This run uses the IHP SG13G2 PDK with a modified .lib file. The gates' delay, capacitance and power values were changed, so the results differ from those of the original IHP SG13G2. The other PDK files (.lef, .gds, wire RC) are unchanged.

===== config.mk =====
export PLATFORM = ihp-sg13g2
export DESIGN_NAME = disk_sector_server_flat
export DESIGN_NICKNAME = d
export VERILOG_FILES = /design/src/rtl/disk_sector_server_if.sv /design/src/rtl/disk_sector_server.sv /design/src/flat_wrapper.sv
export SDC_FILE = /design/constraint.sdc
export NUM_CORES = 1
export LEC_CHECK = 0
export BUFFER_PORTS_ARGS = -buffer_cell sg13g2_buf_4
export CAP_MARGIN = 20
export CORE_MARGIN = 30
export CORE_UTILIZATION = 40
export CTS_CLUSTER_SIZE = 8
export DETAILED_ROUTE_END_ITERATION = 7
export HOLD_SLACK_MARGIN = 0.15
export LIB_FILES = /design/modified/sg13g2_stdcell_typ_1p20V_25C.lib
export PLACE_DENSITY = 0.71
export SYNTH_ARGS = -nofsm -noshare
export SYNTH_HDL_FRONTEND = slang
export SYNTH_SLANG_ARGS = --single-unit
export TNS_END_PERCENT = 50

===== constraint.sdc =====
create_clock -name clk -period 3.9 [get_ports clk]
set_clock_uncertainty 0.05 [all_clocks]
set_input_delay 0.78 -clock clk [delete_from_list [all_inputs] [get_ports clk]]
set_output_delay 0.78 -clock clk [all_outputs]
set_load 0.02 [all_outputs]

===== src/rtl/disk_sector_server_if.sv =====
// Controller and block-storage signal bundle for disk_sector_server.
// master: the sector server; slave: controller command/FIFO side plus the storage engine.
interface disk_sector_server_if;
    logic [31:0] dsr;
    logic [31:0] dcr;
    logic [7:0]  dd0in;
    logic        dd0inclk;
    logic [7:0]  dd0out;
    logic        dd0outclk;
    logic        blk_req;
    logic        blk_we;
    logic [31:0] blk_lba;
    logic        blk_ack;
    logic [7:0]  blk_rdata;
    logic        blk_rvalid;
    logic [7:0]  blk_wdata;
    logic        blk_wvalid;
    logic        blk_wready;
    logic        blk_done;

    modport master (
        input  dsr, dd0out, blk_ack, blk_rdata, blk_rvalid, blk_wready, blk_done,
        output dcr, dd0in, dd0inclk, dd0outclk, blk_req, blk_we, blk_lba, blk_wdata, blk_wvalid
    );

    modport slave (
        output dsr, dd0out, blk_ack, blk_rdata, blk_rvalid, blk_wready, blk_done,
        input  dcr, dd0in, dd0inclk, dd0outclk, blk_req, blk_we, blk_lba, blk_wdata, blk_wvalid
    );
endinterface


===== src/rtl/disk_sector_server.sv =====
// Sector server: maps dsr drive/side/track/sector to a storage LBA and moves 512 bytes between storage and controller.
// Latency: command to blk_req 2 cycles; read byte to dd0inclk 1 cycle; write 1 byte per >=2 cycles.
// Backpressure: blk_req held until blk_ack, blk_wvalid held until blk_wready; DISK_SERVER_TIMEOUT_EN adds a storage watchdog.
module disk_sector_server #(
    parameter int unsigned SECTORS_PER_TRACK = 10,
    parameter int unsigned TRACKS            = 80,
    parameter logic [31:0] DRIVE0_BASE       = 32'h0000_0000,
    parameter logic [31:0] DRIVE1_BASE       = 32'h0000_0800,
    parameter logic [31:0] TIMEOUT_CYCLES    = 32'd50_000_000
) (
    input  logic                 clk,
    input  logic                 reset,
    disk_sector_server_if.master bus
);
    typedef enum logic [3:0] {
        S_IDLE, S_CHECK, S_REQ, S_RD_STREAM, S_WR_FETCH,
        S_WR_HOLD, S_WR_WAIT, S_DONE, S_RELEASE
    } state_t;

    localparam logic [9:0] SECTOR_BYTES = 10'd512;

    state_t      state_q, state_d;
    logic [4:0]  sector_q, sector_d;
    logic [6:0]  track_q, track_d;
    logic        side_q, side_d;
    logic        drive_q, drive_d;
    logic        wr_q, wr_d;
    logic        rnf_q, rnf_d;
    logic [31:0] lba_q, lba_d;
    logic [7:0]  dd0in_q, dd0in_d;
    logic        dd0inclk_q, dd0inclk_d;
    logic [7:0]  wdata_q, wdata_d;
    logic [9:0]  cnt_q, cnt_d;
    logic        done_pend_q, done_pend_d;

    logic        cmd_any;
    logic        ack_ok;
    logic        bad_req;
    logic [31:0] lba_off;
    logic        tmo_hit;
    logic        unused_dsr;

    assign cmd_any    = bus.dsr[17] | bus.dsr[18] | bus.dsr[20] | bus.dsr[21];
    assign ack_ok     = bus.dsr[16] & ~cmd_any;
    assign bad_req    = (sector_q == 5'd0) || (32'(sector_q) > SECTORS_PER_TRACK) ||
                        (32'(track_q) >= TRACKS);
    assign lba_off    = (32'(track_q) * 32'd2 + 32'(side_q)) * SECTORS_PER_TRACK +
                        32'(sector_q) - 32'd1;
    assign unused_dsr = ^{bus.dsr[31:22], bus.dsr[19], bus.dsr[15:13]};

`ifdef DISK_SERVER_TIMEOUT_EN
    logic [31:0] tmo_q, tmo_d;
    logic        tmo_active;

    assign tmo_active = (state_q == S_REQ) || (state_q == S_RD_STREAM) ||
                        (state_q == S_WR_FETCH) || (state_q == S_WR_HOLD) ||
                        (state_q == S_WR_WAIT);
    assign tmo_hit    = tmo_active && (tmo_q >= TIMEOUT_CYCLES - 32'd1);

    always_comb begin
        tmo_d = tmo_q;
        if (state_q == S_CHECK) begin
            tmo_d = '0;
        end else if (tmo_active) begin
            tmo_d = tmo_q + 32'd1;
        end
    end

    always_ff @(posedge clk) begin
        if (reset) begin
            tmo_q <= '0;
        end else begin
            tmo_q <= tmo_d;
        end
    end
`else
    logic unused_tmo;
    assign tmo_hit    = 1'b0;
    assign unused_tmo = ^TIMEOUT_CYCLES;
`endif

    always_ff @(posedge clk) begin
        if (reset) begin
            state_q     <= S_IDLE;
            sector_q    <= '0;
            track_q     <= '0;
            side_q      <= 1'b0;
            drive_q     <= 1'b0;
            wr_q        <= 1'b0;
            rnf_q       <= 1'b0;
            lba_q       <= '0;
            dd0in_q     <= '0;
            dd0inclk_q  <= 1'b0;
            wdata_q     <= '0;
            cnt_q       <= '0;
            done_pend_q <= 1'b0;
        end else begin
            state_q     <= state_d;
            sector_q    <= sector_d;
            track_q     <= track_d;
            side_q      <= side_d;
            drive_q     <= drive_d;
            wr_q        <= wr_d;
            rnf_q       <= rnf_d;
            lba_q       <= lba_d;
            dd0in_q     <= dd0in_d;
            dd0inclk_q  <= dd0inclk_d;
            wdata_q     <= wdata_d;
            cnt_q       <= cnt_d;
            done_pend_q <= done_pend_d;
        end
    end

    always_comb begin
        state_d     = state_q;
        sector_d    = sector_q;
        track_d     = track_q;
        side_d      = side_q;
        drive_d     = drive_q;
        wr_d        = wr_q;
        rnf_d       = rnf_q;
        lba_d       = lba_q;
        dd0in_d     = dd0in_q;
        dd0inclk_d  = 1'b0;
        wdata_d     = wdata_q;
        cnt_d       = cnt_q;
        done_pend_d = done_pend_q;

        unique case (state_q)
            S_IDLE: begin
                if (cmd_any) begin
                    sector_d    = bus.dsr[4:0];
                    track_d     = bus.dsr[11:5];
                    side_d      = bus.dsr[12];
                    drive_d     = ~bus.dsr[17] & (bus.dsr[18] | (~bus.dsr[20] & bus.dsr[21]));
                    wr_d        = ~bus.dsr[17] & ~bus.dsr[18];
                    rnf_d       = 1'b0;
                    cnt_d       = '0;
                    done_pend_d = 1'b0;
                    state_d     = S_CHECK;
                end
            end
            S_CHECK: begin
                if (bad_req) begin
                    rnf_d   = 1'b1;
                    state_d = S_DONE;
                end else begin
                    lba_d   = (drive_q ? DRIVE1_BASE : DRIVE0_BASE) + lba_off;
                    state_d = S_REQ;
                end
            end
            S_REQ: begin
                if (bus.blk_ack) begin
                    state_d = wr_q ? S_WR_FETCH : S_RD_STREAM;
                end
            end
            S_RD_STREAM: begin
                if (bus.blk_rvalid && (cnt_q != SECTOR_BYTES)) begin
                    dd0in_d    = bus.blk_rdata;
                    dd0inclk_d = 1'b1;
                    cnt_d      = cnt_q + 10'd1;
                end
                if (bus.blk_done || done_pend_q) begin
                    if (cnt_q == SECTOR_BYTES) begin
                        state_d = S_DONE;
                    end else if (cnt_d == SECTOR_BYTES) begin
                        // final byte arrived with done: let its strobe lead dcr[4]
                        done_pend_d = 1'b1;
                    end else begin
                        rnf_d   = 1'b1;
                        state_d = S_DONE;
                    end
                end
            end
            S_WR_FETCH: begin
                wdata_d = bus.dd0out;
                state_d = S_WR_HOLD;
            end
            S_WR_HOLD: begin
                if (bus.blk_wready) begin
                    cnt_d   = cnt_q + 10'd1;
                    state_d = (cnt_d == SECTOR_BYTES) ? S_WR_WAIT : S_WR_FETCH;
                end
            end
            S_WR_WAIT: begin
                if (bus.blk_done) begin
                    state_d = S_DONE;
                end
            end
            S_DONE: begin
                if (ack_ok) begin
                    rnf_d   = 1'b0;
                    state_d = S_RELEASE;
                end
            end
            S_RELEASE: begin
                if (!bus.dsr[16]) begin
                    state_d = S_IDLE;
                end
            end
            default: state_d = S_IDLE;
        endcase

        if (tmo_hit) begin
            rnf_d   = 1'b1;
            state_d = S_DONE;
        end
    end

    always_comb begin
        bus.dcr        = {27'd0, (state_q == S_DONE), rnf_q, 3'd0};
        bus.blk_req    = (state_q == S_REQ);
        bus.blk_we     = (state_q == S_REQ) && wr_q;
        bus.blk_lba    = lba_q;
        bus.blk_wvalid = (state_q == S_WR_HOLD);
        bus.blk_wdata  = wdata_q;
        // pop only from FETCH, which is always followed by HOLD, so pops never abut
        bus.dd0outclk  = (state_q == S_WR_FETCH);
        bus.dd0in      = dd0in_q;
        bus.dd0inclk   = dd0inclk_q;
    end
endmodule


===== src/flat_wrapper.sv =====
// flat-port wrapper written by rule: the top's interface ports become plain ports
module disk_sector_server_flat 
#(
    parameter int unsigned SECTORS_PER_TRACK = 10,
    parameter int unsigned TRACKS            = 80,
    parameter logic [31:0] DRIVE0_BASE       = 32'h0000_0000,
    parameter logic [31:0] DRIVE1_BASE       = 32'h0000_0800,
    parameter logic [31:0] TIMEOUT_CYCLES    = 32'd50_000_000
)
  (clk, reset, bus_dsr, bus_dd0out, bus_blk_ack, bus_blk_rdata, bus_blk_rvalid, bus_blk_wready, bus_blk_done, bus_dcr, bus_dd0in, bus_dd0inclk, bus_dd0outclk, bus_blk_req, bus_blk_we, bus_blk_lba, bus_blk_wdata, bus_blk_wvalid);
  disk_sector_server_if bus_i ();
  input  logic clk;
  input  logic reset;
  input wire logic [$bits(bus_i.dsr)-1:0] bus_dsr;
  input wire logic [$bits(bus_i.dd0out)-1:0] bus_dd0out;
  input wire logic [$bits(bus_i.blk_ack)-1:0] bus_blk_ack;
  input wire logic [$bits(bus_i.blk_rdata)-1:0] bus_blk_rdata;
  input wire logic [$bits(bus_i.blk_rvalid)-1:0] bus_blk_rvalid;
  input wire logic [$bits(bus_i.blk_wready)-1:0] bus_blk_wready;
  input wire logic [$bits(bus_i.blk_done)-1:0] bus_blk_done;
  output wire logic [$bits(bus_i.dcr)-1:0] bus_dcr;
  output wire logic [$bits(bus_i.dd0in)-1:0] bus_dd0in;
  output wire logic [$bits(bus_i.dd0inclk)-1:0] bus_dd0inclk;
  output wire logic [$bits(bus_i.dd0outclk)-1:0] bus_dd0outclk;
  output wire logic [$bits(bus_i.blk_req)-1:0] bus_blk_req;
  output wire logic [$bits(bus_i.blk_we)-1:0] bus_blk_we;
  output wire logic [$bits(bus_i.blk_lba)-1:0] bus_blk_lba;
  output wire logic [$bits(bus_i.blk_wdata)-1:0] bus_blk_wdata;
  output wire logic [$bits(bus_i.blk_wvalid)-1:0] bus_blk_wvalid;
  assign bus_i.dsr = bus_dsr;
  assign bus_i.dd0out = bus_dd0out;
  assign bus_i.blk_ack = bus_blk_ack;
  assign bus_i.blk_rdata = bus_blk_rdata;
  assign bus_i.blk_rvalid = bus_blk_rvalid;
  assign bus_i.blk_wready = bus_blk_wready;
  assign bus_i.blk_done = bus_blk_done;
  assign bus_dcr = bus_i.dcr;
  assign bus_dd0in = bus_i.dd0in;
  assign bus_dd0inclk = bus_i.dd0inclk;
  assign bus_dd0outclk = bus_i.dd0outclk;
  assign bus_blk_req = bus_i.blk_req;
  assign bus_blk_we = bus_i.blk_we;
  assign bus_blk_lba = bus_i.blk_lba;
  assign bus_blk_wdata = bus_i.blk_wdata;
  assign bus_blk_wvalid = bus_i.blk_wvalid;
  disk_sector_server #(.SECTORS_PER_TRACK(SECTORS_PER_TRACK), .TRACKS(TRACKS), .DRIVE0_BASE(DRIVE0_BASE), .DRIVE1_BASE(DRIVE1_BASE), .TIMEOUT_CYCLES(TIMEOUT_CYCLES)) u_core (.clk(clk), .reset(reset), .bus(bus_i));
endmodule

===== ihp-sg13g2_excerpts/config.mk =====
# From ihp-sg13g2/config.mk (excerpt)
# The design's config.mk overrides what is set with ?=.
export DONT_USE_CELLS += \
sg13g2_lgcp_1 \
sg13g2_sighold \
sg13g2_slgcp_1 \
sg13g2_dfrbp_2
export IO_PLACER_V ?= Metal2
export IO_PLACER_H ?= Metal3
export MIN_ROUTING_LAYER    ?= Metal2
export MAX_ROUTING_LAYER    ?= Metal5

===== ihp-sg13g2_excerpts/tech.lef =====
# From ihp-sg13g2/lef/sg13g2_tech.lef (excerpt)
LAYER Metal2
  TYPE ROUTING ;
  DIRECTION VERTICAL ;
  PITCH 0.48 ;
  WIDTH 0.20 ;
END Metal2
LAYER Metal3
  TYPE ROUTING ;
  DIRECTION HORIZONTAL ;
  PITCH 0.42 ;
  WIDTH 0.20 ;
END Metal3
LAYER Metal4
  TYPE ROUTING ;
  DIRECTION VERTICAL ;
  PITCH 0.48 ;
  WIDTH 0.20 ;
END Metal4
LAYER Metal5
  TYPE ROUTING ;
  DIRECTION HORIZONTAL ;
  PITCH 0.42 ;
  WIDTH 0.20 ;
END Metal5
# From ihp-sg13g2/lef/sg13g2_stdcell.lef (excerpt)
SITE CoreSite
  CLASS CORE ;
  SIZE 0.48 BY 3.78 ;
END CoreSite

===== ihp-sg13g2_excerpts/setRC.tcl =====
# From ihp-sg13g2/setRC.tcl (excerpt)
# Resistance in kohm and capacitance in pF, per um of wire. Final timing uses extracted values instead.
set_layer_rc -layer Metal2 -resistance 2.53519E-03 -capacitance 1.69121E-04
set_layer_rc -layer Metal3 -resistance 1.54329E-03 -capacitance 1.82832E-04
set_layer_rc -layer Metal4 -resistance 6.31424E-04 -capacitance 1.66454E-04
set_layer_rc -layer Metal5 -resistance 6.84051E-04 -capacitance 8.57431E-05
set_wire_rc -signal -resistance 2.07259E-03 -capacitance 1.73072E-04
set_wire_rc -clock -resistance 2.48603E-03 -capacitance 1.44812E-04

===== ihp-sg13g2_excerpts/modified/cells.lib =====
/* Modified .lib (not the original IHP SG13G2 values) */
/* Excerpt of the modified library that the flow read. It holds, for a selection of cell families,
   the type with the most total area after synthesis (run 1). Some cells of the worst setup path
   after layout (run 1) are included. Some of that path's arcs have their delay table, with only the
   index points near the path's slews and loads. Further tables are examples, with their first few
   index points only. Other cells, attributes and tables are omitted. */
/* /design/modified/sg13g2_stdcell_typ_1p20V_25C.lib (modified) */
library (sg13g2_stdcell_typ_1p20V_25C) {
  delay_model : table_lookup;
  capacitive_load_unit (1,pf);
  leakage_power_unit : "1pW";
  time_unit : "1ns";
  voltage_unit : "1V";
  nom_voltage : 1.2;
  power_lut_template (POWER_7x7ds1) {
    variable_1 : input_transition_time;
    variable_2 : total_output_net_capacitance;
  }
  lu_table_template (TIMING_DELAY_7x7ds1) {
    variable_1 : input_net_transition;
    variable_2 : total_output_net_capacitance;
  }
  power_lut_template (passive_POWER_7x1ds1) {
    variable_1 : input_transition_time;
  }
  cell (sg13g2_a21oi_1) {
    area : 9.072;
    cell_leakage_power : 69.831;
    pin (Y) {
      direction : "output";
      function : "!((A1*A2)+B1)";
      max_capacitance : 0.3;
      timing () {
        related_pin : "A1";
        timing_sense : negative_unate;
        timing_type : combinational;
        cell_rise (TIMING_DELAY_7x7ds1) {
          index_1 ("0.0186, 0.0966");
          index_2 ("0.001, 0.0234, 0.039");
          values ( \
            "0.0243933, 0.0929256, 0.139743", \
            "0.0377769, 0.109804, 0.156842" \
          );
        }
      }
      internal_power () {
        related_pin : "B1";
        rise_power (POWER_7x7ds1) {
          index_1 ("0.0186, 0.0966");
          index_2 ("0.001, 0.0234");
          values ( \
            "0.00321898, 0.00386123", \
            "0.00313366, 0.00350401" \
          );
        }
      }
    }
    pin (A1) {
      direction : "input";
      capacitance : 0.00358656;
    }
    pin (A2) {
      direction : "input";
      capacitance : 0.00362889;
    }
    pin (B1) {
      direction : "input";
      capacitance : 0.00342517;
    }
  }
  cell (sg13g2_and2_1) {
    area : 9.072;
    cell_leakage_power : 74.3094;
    pin (X) {
      direction : "output";
      function : "(A*B)";
      max_capacitance : 0.3;
      timing () {
        related_pin : "A";
        timing_sense : positive_unate;
        timing_type : combinational;
        cell_rise (TIMING_DELAY_7x7ds1) {
          index_1 ("0.0186, 0.0966, 0.174");
          index_2 ("0.001, 0.0234");
          values ( \
            "0.0351377, 0.0715935", \
            "0.0521982, 0.0891699", \
            "0.0633938, 0.100803" \
          );
        }
      }
    }
    pin (A) {
      direction : "input";
      capacitance : 0.00386469;
    }
    pin (B) {
      direction : "input";
      capacitance : 0.0038549;
    }
  }
  cell (sg13g2_buf_1) {
    area : 7.2576;
    cell_leakage_power : 92.6663;
    pin (X) {
      direction : "output";
      function : "A";
      max_capacitance : 0.3;
      timing () {
        related_pin : "A";
        timing_sense : positive_unate;
        timing_type : combinational;
        cell_fall (TIMING_DELAY_7x7ds1) {
          index_1 ("0.0186, 0.0966");
          index_2 ("0.001, 0.0234");
          values ( \
            "0.0474285, 0.0971019", \
            "0.0769332, 0.127922" \
          );
        }
      }
    }
    pin (A) {
      direction : "input";
      capacitance : 0.00289714;
    }
  }
  cell (sg13g2_buf_4) {
    area : 14.5152;
    pin (X) {
      direction : "output";
      function : "A";
      max_capacitance : 1.2;
      timing () {
        related_pin : "A";
        timing_sense : positive_unate;
        timing_type : combinational;
        cell_rise (TIMING_DELAY_7x7ds1) {
          index_1 ("0.0186, 0.0966");
          index_2 ("0.001, 0.0936, 0.156");
          values ( \
            "0.0637764, 0.131825, 0.171445", \
            "0.101306, 0.170419, 0.209832" \
          );
        }
      }
    }
    pin (A) {
      direction : "input";
      capacitance : 0.00473875;
    }
  }
  cell (sg13g2_dfrbpq_1) {
    area : 48.9888;
    cell_leakage_power : 280.784;
    pin (Q) {
      direction : "output";
      function : "IQ";
      max_capacitance : 0.3;
      timing () {
        related_pin : "CLK";
        timing_sense : non_unate;
        timing_type : rising_edge;
        cell_fall (TIMING_DELAY_7x7ds1) {
          index_1 ("0.0186, 0.0966");
          index_2 ("0.001, 0.0234");
          values ( \
            "0.146571, 0.198662", \
            "0.182299, 0.23451" \
          );
        }
      }
    }
    pin (CLK) {
      direction : "input";
      capacitance : 0.00296356;
      internal_power () {
        rise_power (passive_POWER_7x1ds1) {
          index_1 ("0.0186, 0.0966");
          values ( \
            "0.00983165, 0.00948784" \
          );
        }
      }
    }
    pin (D) {
      direction : "input";
      capacitance : 0.00151899;
    }
    pin (RESET_B) {
      direction : "input";
      capacitance : 0.00544273;
    }
    ff (IQ,IQN) {
      clear : "RESET_B'";
      clocked_on : "CLK";
      next_state : "D";
    }
  }
  cell (sg13g2_inv_1) {
    area : 5.4432;
    cell_leakage_power : 50.4026;
    pin (Y) {
      direction : "output";
      function : "!(A)";
      max_capacitance : 0.3;
      timing () {
        related_pin : "A";
        timing_sense : negative_unate;
        timing_type : combinational;
        cell_rise (TIMING_DELAY_7x7ds1) {
          index_1 ("0.174, 0.3294");
          index_2 ("0.001, 0.0234");
          values ( \
            "0.042535, 0.138486", \
            "0.052847, 0.183255" \
          );
        }
      }
    }
    pin (A) {
      direction : "input";
      capacitance : 0.0030395;
    }
  }
  cell (sg13g2_mux4_1) {
    area : 38.1024;
    cell_leakage_power : 334.782;
    pin (X) {
      direction : "output";
      function : "(A0*(!S0*!S1))+(A1*(S0*!S1))+(A2*(!S0*S1))+(A3*(S0*S1))";
      max_capacitance : 0.3;
      timing () {
        related_pin : "A0";
        timing_sense : positive_unate;
        timing_type : combinational;
        cell_rise (TIMING_DELAY_7x7ds1) {
          index_1 ("0.0186, 0.0966, 0.174");
          index_2 ("0.001, 0.0234, 0.039");
          values ( \
            "0.109994, 0.17374, 0.209714", \
            "0.136357, 0.20021, 0.236198", \
            "0.158402, 0.223014, 0.259018" \
          );
        }
      }
    }
    pin (A0) {
      direction : "input";
      capacitance : 0.00319976;
    }
    pin (A1) {
      direction : "input";
      capacitance : 0.0031737;
    }
    pin (A2) {
      direction : "input";
      capacitance : 0.00319821;
    }
    pin (A3) {
      direction : "input";
      capacitance : 0.00326923;
    }
    pin (S0) {
      direction : "input";
      capacitance : 0.0094861;
    }
    pin (S1) {
      direction : "input";
      capacitance : 0.00577076;
    }
  }
  cell (sg13g2_nand2_1) {
    area : 7.2576;
    cell_leakage_power : 77.9958;
    pin (Y) {
      direction : "output";
      function : "!(A*B)";
      max_capacitance : 0.3;
      internal_power () {
        related_pin : "B";
        rise_power (POWER_7x7ds1) {
          index_1 ("0.0186, 0.0966, 0.174");
          index_2 ("0.001, 0.0234");
          values ( \
            "0.00291559, 0.00313611", \
            "0.00268757, 0.00293264", \
            "0.00286146, 0.00284047" \
          );
        }
      }
    }
    pin (A) {
      direction : "input";
      capacitance : 0.00294365;
    }
    pin (B) {
      direction : "input";
      capacitance : 0.00303768;
    }
  }
  cell (sg13g2_nand3_1) {
    area : 9.072;
    pin (Y) {
      direction : "output";
      function : "!(A*B*C)";
      max_capacitance : 0.3;
      timing () {
        related_pin : "C";
        timing_sense : negative_unate;
        timing_type : combinational;
        cell_fall (TIMING_DELAY_7x7ds1) {
          index_1 ("0.0186, 0.0966, 0.174");
          index_2 ("0.0234, 0.039");
          values ( \
            "0.163636, 0.242627", \
            "0.190199, 0.269612", \
            "0.212656, 0.293116" \
          );
        }
      }
    }
    pin (A) {
      direction : "input";
      capacitance : 0.00293737;
    }
    pin (B) {
      direction : "input";
      capacitance : 0.00306968;
    }
    pin (C) {
      direction : "input";
      capacitance : 0.00303875;
    }
  }
  cell (sg13g2_nor2_1) {
    area : 7.2576;
    cell_leakage_power : 51.4126;
    pin (Y) {
      direction : "output";
      function : "!(A+B)";
      max_capacitance : 0.3;
    }
    pin (A) {
      direction : "input";
      capacitance : 0.0031319;
    }
    pin (B) {
      direction : "input";
      capacitance : 0.00300663;
    }
  }
  cell (sg13g2_nor2b_1) {
    area : 9.072;
    pin (Y) {
      direction : "output";
      function : "!(A+!B_N)";
      max_capacitance : 0.3;
      timing () {
        related_pin : "A";
        timing_sense : negative_unate;
        timing_type : combinational;
        cell_rise (TIMING_DELAY_7x7ds1) {
          index_1 ("0.0186, 0.0966, 0.174");
          index_2 ("0.001, 0.0234");
          values ( \
            "0.0229593, 0.109257", \
            "0.0378652, 0.132184", \
            "0.0459006, 0.153921" \
          );
        }
      }
    }
    pin (A) {
      direction : "input";
      capacitance : 0.00301118;
    }
    pin (B_N) {
      direction : "input";
      capacitance : 0.00233391;
    }
  }
  cell (sg13g2_o21ai_1) {
    area : 9.072;
    cell_leakage_power : 121.574;
    pin (Y) {
      direction : "output";
      function : "!((A1+A2)*B1)";
      max_capacitance : 0.3;
      timing () {
        related_pin : "A1";
        timing_sense : negative_unate;
        timing_type : combinational;
        cell_rise (TIMING_DELAY_7x7ds1) {
          index_1 ("0.0186, 0.0966, 0.174");
          index_2 ("0.001, 0.0234, 0.039");
          values ( \
            "0.0394365, 0.13194, 0.195281", \
            "0.0562555, 0.151059, 0.214566", \
            "0.0671916, 0.167421, 0.231161" \
          );
        }
      }
    }
    pin (A1) {
      direction : "input";
      capacitance : 0.0043493;
    }
    pin (A2) {
      direction : "input";
      capacitance : 0.00430937;
    }
    pin (B1) {
      direction : "input";
      capacitance : 0.00414042;
    }
  }
  cell (sg13g2_or2_1) {
    area : 9.072;
    cell_leakage_power : 105.703;
    pin (X) {
      direction : "output";
      function : "(A+B)";
      max_capacitance : 0.3;
      timing () {
        related_pin : "A";
        timing_sense : positive_unate;
        timing_type : combinational;
        cell_rise (TIMING_DELAY_7x7ds1) {
          index_1 ("0.0186, 0.0966, 0.174");
          index_2 ("0.001, 0.0234, 0.039");
          values ( \
            "0.0315654, 0.068511, 0.0928334", \
            "0.052377, 0.0896157, 0.113968", \
            "0.0657983, 0.103524, 0.127853" \
          );
        }
      }
    }
    pin (A) {
      direction : "input";
      capacitance : 0.00318469;
    }
    pin (B) {
      direction : "input";
      capacitance : 0.00296328;
    }
  }
  cell (sg13g2_tiehi) {
    area : 7.2576;
    cell_leakage_power : 44.1302;
    pin (L_HI) {
      direction : "output";
      function : "1";
    }
  }
  cell (sg13g2_xnor2_1) {
    area : 14.5152;
    cell_leakage_power : 149.971;
    pin (Y) {
      direction : "output";
      function : "!(A^B)";
      max_capacitance : 0.3;
      timing () {
        related_pin : "A";
        timing_sense : non_unate;
        timing_type : combinational;
        cell_rise (TIMING_DELAY_7x7ds1) {
          index_1 ("0.0186, 0.0966, 0.174");
          index_2 ("0.001, 0.0234, 0.039");
          values ( \
            "0.0386212, 0.132355, 0.196206", \
            "0.0581758, 0.155194, 0.219304", \
            "0.0703235, 0.174921, 0.239585" \
          );
        }
      }
    }
    pin (A) {
      direction : "input";
      capacitance : 0.00820781;
    }
    pin (B) {
      direction : "input";
      capacitance : 0.00742893;
    }
  }
}

The following results are with the modified .lib, not the original.
**Word level (Yosys, flattened, before mapping)**

Cells that the tools add are included.

- Bits in registers: 80
- Bits of input ports: 54
- Output and inout port bits: 85

- Add/sub/neg operators: 5
- Multiply operators: 1
- Order comparisons: 2
- Equality and inequality tests: 24
- Multiplexer cells: 31
- Bitwise gates (word level): 14
- Reduce and logical (&&, ||, !) cells: 18

Operators by type and width:

| operator | number |
|---|---|
| $mux W10 | 4 |
| $mux W4 | 9 |
| $pmux W4 S9 | 1 |
| $add A32 B32 Y32 | 1 |
| $add A32 B5 Y32 | 1 |
| $mul A32 B3 Y31 const B | 1 |
| $sub A32 B1 Y32 const B | 1 |
| $eq A10 B10 Y1 const B | 3 |
| $pmux W10 S3 | 1 |
| $eq A4 B3 Y1 const B | 4 |
| $mux W12 | 1 |
| $ne A2 B2 Y1 const B | 6 |
| $add A10 B1 Y10 const B | 1 |
| $mux W1 | 10 |
| $ne A10 B10 Y1 const B | 1 |
| $ne A2 B1 Y1 const B | 5 |
| $add A8 B1 Y9 | 1 |
| $eq A4 B2 Y1 const B | 2 |
| $reduce_and A8 Y1 | 1 |
| $ge A7 B7 Y1 const B | 1 |
| $reduce_and A7 Y1 | 1 |
| $mux W3 | 2 |
| $not A1 Y1 | 6 |
| $reduce_and A2 Y1 | 3 |
| other kinds (19) | 28 |

**Depth between registers and ports, before layout**

Gate-level depths: netlist (run 1).

- Depth in word-level cells: 9
- Gate-level depth with buffers: 12
- Gate-level depth less buffers: 9

**Worst setup path before layout (run 1)**

Ideal clock, no wire load.

- Path kind: input-to-reg
- Start: in bus_dsr[17]
- End: reg u_core.state_q[1]
- Library setup time: 108 ps
- Data arrival time: 1464 ps
- Setup slack: 2278 ps
- Stages: 7
- Cell sequence: nor4_1 nand2_1 a221oi_1 nand3_1 a21oi_1 mux2_1 and2_1

- Longest elaborated chain between the ends: 7
- Elaborated cells between the ends (all ways): 8

Ends and longest elaborated chain:

| element | line | source |
|---|---|---|
| start: declaration | flat_wrapper.sv:14 | `input wire logic [$bits(bus_i.dsr)-1:0] bus_dsr;` |
| $or A1 B1 Y1 * (3 in series) | disk_sector_server.sv:43 | `assign cmd_any = bus.dsr[17] \| bus.dsr[18] \| bus.dsr[20] \| bus.dsr[21];` |
| $not A1 Y1 | disk_sector_server.sv:44 | `assign ack_ok = bus.dsr[16] & ~cmd_any;` |
| $and A1 B1 Y1 | disk_sector_server.sv:44 |  |
| $ne A2 B1 Y1 (no line) | -- |  |
| $reduce_and A8 Y1 (no line) * | -- |  |
| end signal: assignment | disk_sector_server.sv:98 | `state_q <= state_d;` |
| end: declaration | disk_sector_server.sv:22 | `state_t state_q, state_d;` |

Mark *: on every way between the ends. The rest lies on a longest branch, timed or not.
A chain may end at the register's enable or synchronous reset.

**Final worst setup path (run 1)**

- Start: reg u_core.state_q[3]
- End: out bus_blk_wvalid

- Longest elaborated chain between the ends: 1

Ends and longest elaborated chain:

| element | line | source |
|---|---|---|
| $eq A4 B3 Y1 | disk_sector_server.sv:215 | `bus.blk_wvalid = (state_q == S_WR_HOLD);` |
| end: declaration | flat_wrapper.sv:29 | `output wire logic [$bits(bus_i.blk_wvalid)-1:0] bus_blk_wvalid;` |

No other way between the ends.

**Use of the excerpt's cells after synthesis (run 1)**

Cells by type:

| library cell | number | total area (um2) |
|---|---|---|
| dfrbpq_1 | 62 | 3037.3 |
| nand2_1 | 102 | 740.3 |
| a21oi_1 | 79 | 716.7 |
| buf_1 | 71 | 515.3 |
| o21ai_1 | 32 | 290.3 |
| nor2_1 | 34 | 246.8 |
| xnor2_1 | 16 | 232.2 |
| and2_1 | 19 | 172.4 |
| nand3_1 | 14 | 127.0 |
| nor2b_1 | 11 | 99.8 |
| inv_1 | 18 | 98.0 |
| buf_4 | 6 | 87.1 |
| or2_1 | 7 | 63.5 |
| mux4_1 | 1 | 38.1 |
| tiehi | 1 | 7.3 |
| other types (21) | 123 | 1493.1 |
| all cells | 596 | 7965.1 |

**Worst setup path after layout (run 1), arc by arc**

Loads are pin plus wire capacitance. Wire resistance can move a delay away from a plain table lookup.

- Path kind: reg-to-output
- Launch clock arrival: 0.2893 ns

Arc by arc:

| library cell | arc | edge in and out | input wire delay (ns) | input slew (ns) | load (pF) | cell delay (ns) | arrival at the output (ns) |
|---|---|---|---|---|---|---|---|
| dfrbpq_1 | CLK to Q | rise to fall | 0.0000 | 0.0247 | 0.0217 | 0.1974 | 0.4867 |
| buf_1 | A to X | fall to fall | 0.0002 | 0.0705 | 0.0216 | 0.1133 | 0.6002 |
| nor2b_1 | A to Y | fall to rise | 0.0002 | 0.0678 | 0.0195 | 0.1078 | 0.7082 |
| nand3_1 | C to Y | rise to fall | 0.0001 | 0.1158 | 0.0270 | 0.2141 | 0.9224 |
| inv_1 | A to Y | fall to rise | 0.0004 | 0.2069 | 0.0108 | 0.0896 | 1.0124 |
| buf_4 | A to X | rise to rise | 0.0001 | 0.0721 | 0.0244 | 0.1067 | 1.1192 |

- Data arrival time: 1.1197 ns
- Required time: 3.0700 ns
- Setup slack: 1.9503 ns

The following results are with the modified .lib, not the original.
==> flow_summary.ini, run 1 <==
[floorplanning]
die_w_um = 201.1
die_area_mm2 = 0.04045
die_y_um = 201.1
start_util = 0.4049
rows = 37
fp.coreArea_mm2 = 0.01967
ios = 139
tap-cell-count = 0

[run_status]
status = finished with violations
violations = fanout limit

[critical_path]
path_class = flop to output port
critPathRequiredTime_ns = 3.07
worstPathCellList = buf_1 > nor2b_1 > nand3_1 > inv_1 > buf_4
cp_slowest_stage_delay_ns = 0.21
cp_max_fo = 5
end_kind = output port
cp_slowest_cell = nand3_1
arrival_ns = 1.12
startpoint_type = flop

[grt]
metal2_usage = 0.1432
use_metal3 = 0.1070
grt_pass1_wl_mm = 28.11
grt_overflow_total = 0
grt_use_metal4 = 0
grt_pass1_vias = 4395
antenna_found_initial = 0
grt-busiest-layer = Metal2
grt_use_total = 0.06164
grt_max_degree = 17

[detailed_routing]
vias = 4192
dr.pass1.iters = 4
wl_per_cell_um = 24.38
vias_per_cell = 5.582
totalWireLength_mm = 18.31
initialDrtViolationCount = 230
drc = 0
postRouteAntennaNets = 0

[clock_tree]
clock-root-buffer = buf_8
clock_latency_ns = 0.29
cts_tree = done
cts.sinks = 62
cts_resized = 0
clk_pin_slew_ns = 0.02
clockBufferDepth = 2
cts_made_buffers = 17
cts_hold_buffers = 0
postCtsSetupBuffers = 0
cts_max_level = 4

[pwr]
p_per_area_mw_per_mm2 = 331.8
peakVddDrop_uv = 4494
cellLeakagePower_nw = 493.0

[synthesis]
avgSynthCellArea_um2 = 13.36
ys_ff_latch = 62
netlist_instances = 596
yosysSeqAreaShare = 0.3813
ys_warn_count = 1
ys_types = 36
syn_area_mm2 = 0.007965

[finish]
drive_gt1_frac = 0.1518
diodes = 0
syn_to_final_growth_pct = 28.41
regArea_mm2 = 0.003037
multi_input_area_mm2 = 0.003974
fin_nets = 805
nFillCells = 1169
utilization = 0.5200

[job]
drv_cap = 0

[sta]
min_period_ns = 1.950
drv_fanout = 1
fin_crit_sh = 0.4999
hold_violations = 0
fin_tns_setup_ns = 0
max_freq_ghz = 0.5129
worst_slack_ns = 1.950
worst_slew_pin_slew_ns = 0.2888
slew_violations = 0
maxSlewHeadroom = 0.8848
rsz0062_at_grt = no
hold_slack_ns = 0.1949
setup_violations = 0

[placement]
numPortBuffers = 94
place_ws_ns = 2.075
globalplace.congestion = 0.6018
dp_hpwl_mm = 15.21

[worst_hold_path]
hp-class = flop to flop
-- layout make-up --
class                           instances  area share
Multi-Input combinational cell        421      0.3885
Sequential cell                        62      0.2970
Timing Repair Buffer                  139      0.1653
Clock buffer                           17     0.07327
Tie cell                               92     0.06528
Inverter                               18    0.009580
Clock inverter                          2    0.001064
-- layout by cell type, fill, tap and decap left out, types with 6 or more instances in the layout --
master and instances:
o21ai_1 32, inv_1 20, tiehi 62, a21o_1 9, buf_1 45, nand2b_1 14
nand3_1 14, dfrbpq_1 62, a21oi_1 79, nor2b_1 11, xnor2_1 16, nand2_1 102
buf_16 16, and2_1 19, and3_1 6, tielo 30, nand4_1 6, a221oi_1 14
or2_1 7, buf_4 94, nor2_1 34, nor3_1 23, xor2_1 7, nor4_1 7
-- cell families (layout without fill, tap and decap cells) --
logic type	count (synthesis)	in the layout	synth area share
and+or+nand+nor	256	256	0.2740
AOI/OAI and AO/OA	139	139	0.1736
buffers and inverters	111	176	0.1180
DFF	62	62	0.3813
xor gates and xnor gates	23	23	0.04191
muxes	3	3	0.009340
other	2	92	0.001822
-- sequential cells by signal (all words and copies together) (netlist names) --
register and cells:
u_core.done_pend_q 1, u_core.track_q 7, u_core.state_q 4, u_core.rnf_q 1, u_core.bus.blk_wdata 8, u_core.wr_q 1
u_core.sector_q 5, u_core.cnt_q 10, u_core.bus.dd0in 8, u_core.drive_q 1, u_core.side_q 1, u_core.bus.blk_lba 14
u_core.bus.dd0inclk 1
-- synth_stat cells (all sizes together) --
| cell | n | area share |
|---|---|---|
| nand2 | 102 | 0.093 |
| buf | 93 | 0.11 |
| a21oi | 80 | 0.092 |
| dfrbpq | 62 | 0.38 |
| nor2 | 35 | 0.032 |
| o21ai | 32 | 0.036 |
| nor3 | 23 | 0.026 |
| and2 | 19 | 0.022 |
| inv | 18 | 0.012 |
| xnor2 | 16 | 0.029 |
| a221oi | 14 | 0.026 |
| nand2b | 14 | 0.016 |
| nand3 | 14 | 0.016 |
| nor2b | 11 | 0.013 |
| a21o | 9 | 0.014 |
| nor4 | 8 | 0.012 |
| or2 | 7 | 0.0080 |
| xor2 | 7 | 0.013 |
| and3 | 6 | 0.0096 |
| nand4 | 6 | 0.0082 |
| a22oi | 4 | 0.0054 |
| nand3b | 4 | 0.0064 |
| and4 | 3 | 0.0055 |
| or3 | 3 | 0.0048 |
| mux2 | 2 | 0.0046 |
| mux4 | 1 | 0.0048 |
| or4 | 1 | 0.0018 |
| tiehi | 1 | 0.00091 |
| tielo | 1 | 0.00091 |
-- stage by stage --
stage	cells	area [µm²]	total power, mW
final	751	10230	3.394
after global routing	751	10230	3.583
after CTS	751	10230	3.413
after detailed placement	732	9468	2.407
after global placement	732	9468	2.371
after floorplan	686	8618	2.151
-- metal layers --
metal	wire (µm)	vias to the layer above
Metal2	8949	1873
Metal1	-	2238
Metal4	352	2
Metal5	12	-
Metal3	8996	79
-- critical path, delay by kind of cell, from the launching register on --
| kind | cells | cell delay [ns] |
|---|---|---|
| buf+inv | 3 | 0.31 |
| flops | 1 | 0.20 |
| simple gates | 2 | 0.32 |
-- power breakdown --
part / internal, mW / switching (mW)
clock: 0.727 / 0.260
combinational: 0.647 / 0.763
sequential: 0.924 / 0.0726
total: 2.30 / 1.10
-- final timing paths --
kind / start / to / slack, ns / cells past startpoint
min reg2reg: u_core.bus.blk_lba[12] / u_core.bus.blk_lba[12] / 0.19 / 1
max reg2reg: u_core.track_q[0] / u_core.bus.blk_lba[11] / 2.33 / 10
max: u_core.state_q[3] / bus_blk_wvalid / 1.95 / 5
min: u_core.bus.blk_lba[12] / u_core.bus.blk_lba[12] / 0.19 / 1
Power figures use the tool's default switching activity.
==> run 2: changes to the inputs <==
--- a/config.mk
+++ b/config.mk
@@ -13,7 +13,7 @@
 export DETAILED_ROUTE_END_ITERATION = 7
 export HOLD_SLACK_MARGIN = 0.15
 export LIB_FILES = /design/modified/sg13g2_stdcell_typ_1p20V_25C.lib
-export PLACE_DENSITY = 0.71
+export PLACE_DENSITY = 0.74
 export SYNTH_ARGS = -nofsm -noshare
 export SYNTH_HDL_FRONTEND = slang
 export SYNTH_SLANG_ARGS = --single-unit
==> constraint.sdc (replaced) <==
create_clock -name clk -period 1.6 [get_ports clk]
set_clock_uncertainty 0.05 [all_clocks]
set_input_delay 0.32 -clock clk [delete_from_list [all_inputs] [get_ports clk]]
set_output_delay 0.32 -clock clk [all_outputs]
set_load 0.02 [all_outputs]
The following results are with the modified .lib, not the original.
==> run 2 against run 1 <==
- the run still ends with fanout limit unresolved
- sequential power rose by 140%
- first-iteration DRC count is 16% higher
- hold slack about the same
- critical endpoint is now u_core.state_q[1]
- via count is 9.5% higher
- critical path depth is 4 higher
- non-clock buffer count grew 49
==> flow_summary.ini, run 2 (same netlist as run 1, synthesis figures left out) <==
[placement]
numPortBuffers = 94
place_ws_ns = 0.1815
globalplace.congestion = 0.6027
dp_hpwl_mm = 15.62
dp_cells = 744

[sta]
worst_slack_ns = 0.1000
hold_violations = 0
fin_tns_setup_ns = 0
max_freq_ghz = 0.6667
setup_violations = 0
drv_fanout = 1
rsz0062_at_grt = no
worst_slew_pin_slew_ns = 0.3382
min_period_ns = 1.500
fin_crit_sh = 0.9375
maxSlewHeadroom = 0.8651
slew_violations = 0

[detailed_routing]
totalWireLength_mm = 19.97
wl_per_cell_um = 24.97
drc = 0
vias = 4590
dr.pass1.iters = 5
initialDrtViolationCount = 266
vias_per_cell = 5.738
postRouteAntennaNets = 0

[finish]
fin_nets = 854
syn_to_final_growth_pct = 37.18
largest_register_ffs = 14
final_cell_mix = nand2_1, buf_4, a21oi_1
layout_commonest_cell = nand2_1
fin_cells = 800
diodes = 0
nFillCells = 1082
drive_gt1_frac = 0.1475

[clock_tree]
postCtsSetupBuffers = 0
clock_latency_ns = 0.30
cts_resized = 0
cts_max_level = 4
clockBufferDepth = 2
cts.sinks = 62
clock-root-buffer = buf_8
clk_pin_slew_ns = 0.03
cts_made_buffers = 17
cts_tree = done

[job]
drv_cap = 0

[worst_hold_path]
min_from = u_core.bus.blk_lba[12]
hp-class = flop to flop

[grt]
grt_use_total = 0.06695
grt_pass1_wl_mm = 30.56
antenna_found_initial = 0
grt_pass1_vias = 4473
grt_overflow_total = 0
grt_max_degree = 17

[critical_path]
end_kind = flop
r2r_start = u_core.state_q[0]
startpoint = bus_dsr[17]
arrival_ns = 1.64
path_class = input pin to flop
cp_max_fo = 7
critPathRequiredTime_ns = 1.74
startpoint_type = input pin

[floorplanning]
ios = 139
start_util = 0.4049
die_y_um = 201.1
rows = 37
die_w_um = 201.1
die_area_mm2 = 0.04045
tap-cell-count = 0
fp.coreArea_mm2 = 0.01967

[run_status]
violations = fanout limit
status = finished with violations

[pwr]
peakVddDrop_uv = 18420
cellLeakagePower_nw = 475.8
p_per_area_mw_per_mm2 = 773.6
[run 2: cell count changes in the layout (fill, tap and decap cells not counted)]
cell / before / now
dlygate4sd3_1: 0 / 37
buf_2: 0 / 4
buf_1: 45 / 53
[run 2: path summary, 6_finish.rpt]
kind                             to  slack [ns]  cells after the start
max               u_core.state_q[1]        0.10                      9
min reg2reg  u_core.bus.blk_lba[12]        0.19                      1
max reg2reg          u_core.drive_q        0.15                      7
min          u_core.bus.blk_lba[12]        0.19                      1
[run 2: what timing repair did]
item                                    CTS  global route
endpoints found under the hold margin    34             2
hold buffers                             36             1
endpoints found under the setup margin    0             0
[run 2: cell type report]
type,instances,area (µm²),share of cell area
flip-flops and latches,62,3037,0.2780
multi-input cells,421,3974,0.3637
tie cells,92,667.7,0.06111
inverters,18,97.98,0.008967
repair buffers,188,2390,0.2187
clock inverters,2,10.89,0.0009963
clock buffers,17,749.3,0.06858
[run 2: stage by stage]
| stage | instance area [µm²] | hold slack [ns] | utilization | power (mW) |
|---|---|---|---|---|
| CTS | 10910 | 0.1642 | 0.5547 | 8.474 |
| finish | 10930 | 0.1947 | 0.5555 | 8.452 |
| floorplan | 8618 | 0.1799 | - | 5.243 |
| global placement | 9562 | 0.1820 | 0.4861 | 5.819 |
| detailed placement | 9562 | 0.1844 | 0.4861 | 5.918 |
| global route | 10930 | 0.2063 | 0.5555 | 8.913 |
[run 2: power breakdown]
group          internal [mW]  switching (mW)
Clock                   1.77           0.648
Combinational           1.69            1.89
Sequential              2.25           0.191
Total                   5.72            2.73
[run 2: per-layer routing]
metal	vias up	wire [µm]	share of wire	global-route usage
Metal1	2332	-	-	-
Metal4	2	667	0.033	0.0002227
Metal3	142	9306	0.47	0.1104
Metal5	-	20	0.0010	0
Metal2	2114	9980	0.50	0.1627
[run 2: worst max-delay path: stages]
cell           delay (ns)
dlygate4sd3_1        0.34
buf_4                0.08
nor4_1               0.29
nand2_1              0.11
a221oi_1             0.10
nand3_1              0.08
a21oi_1              0.12
mux2_1               0.16
and2_1               0.04
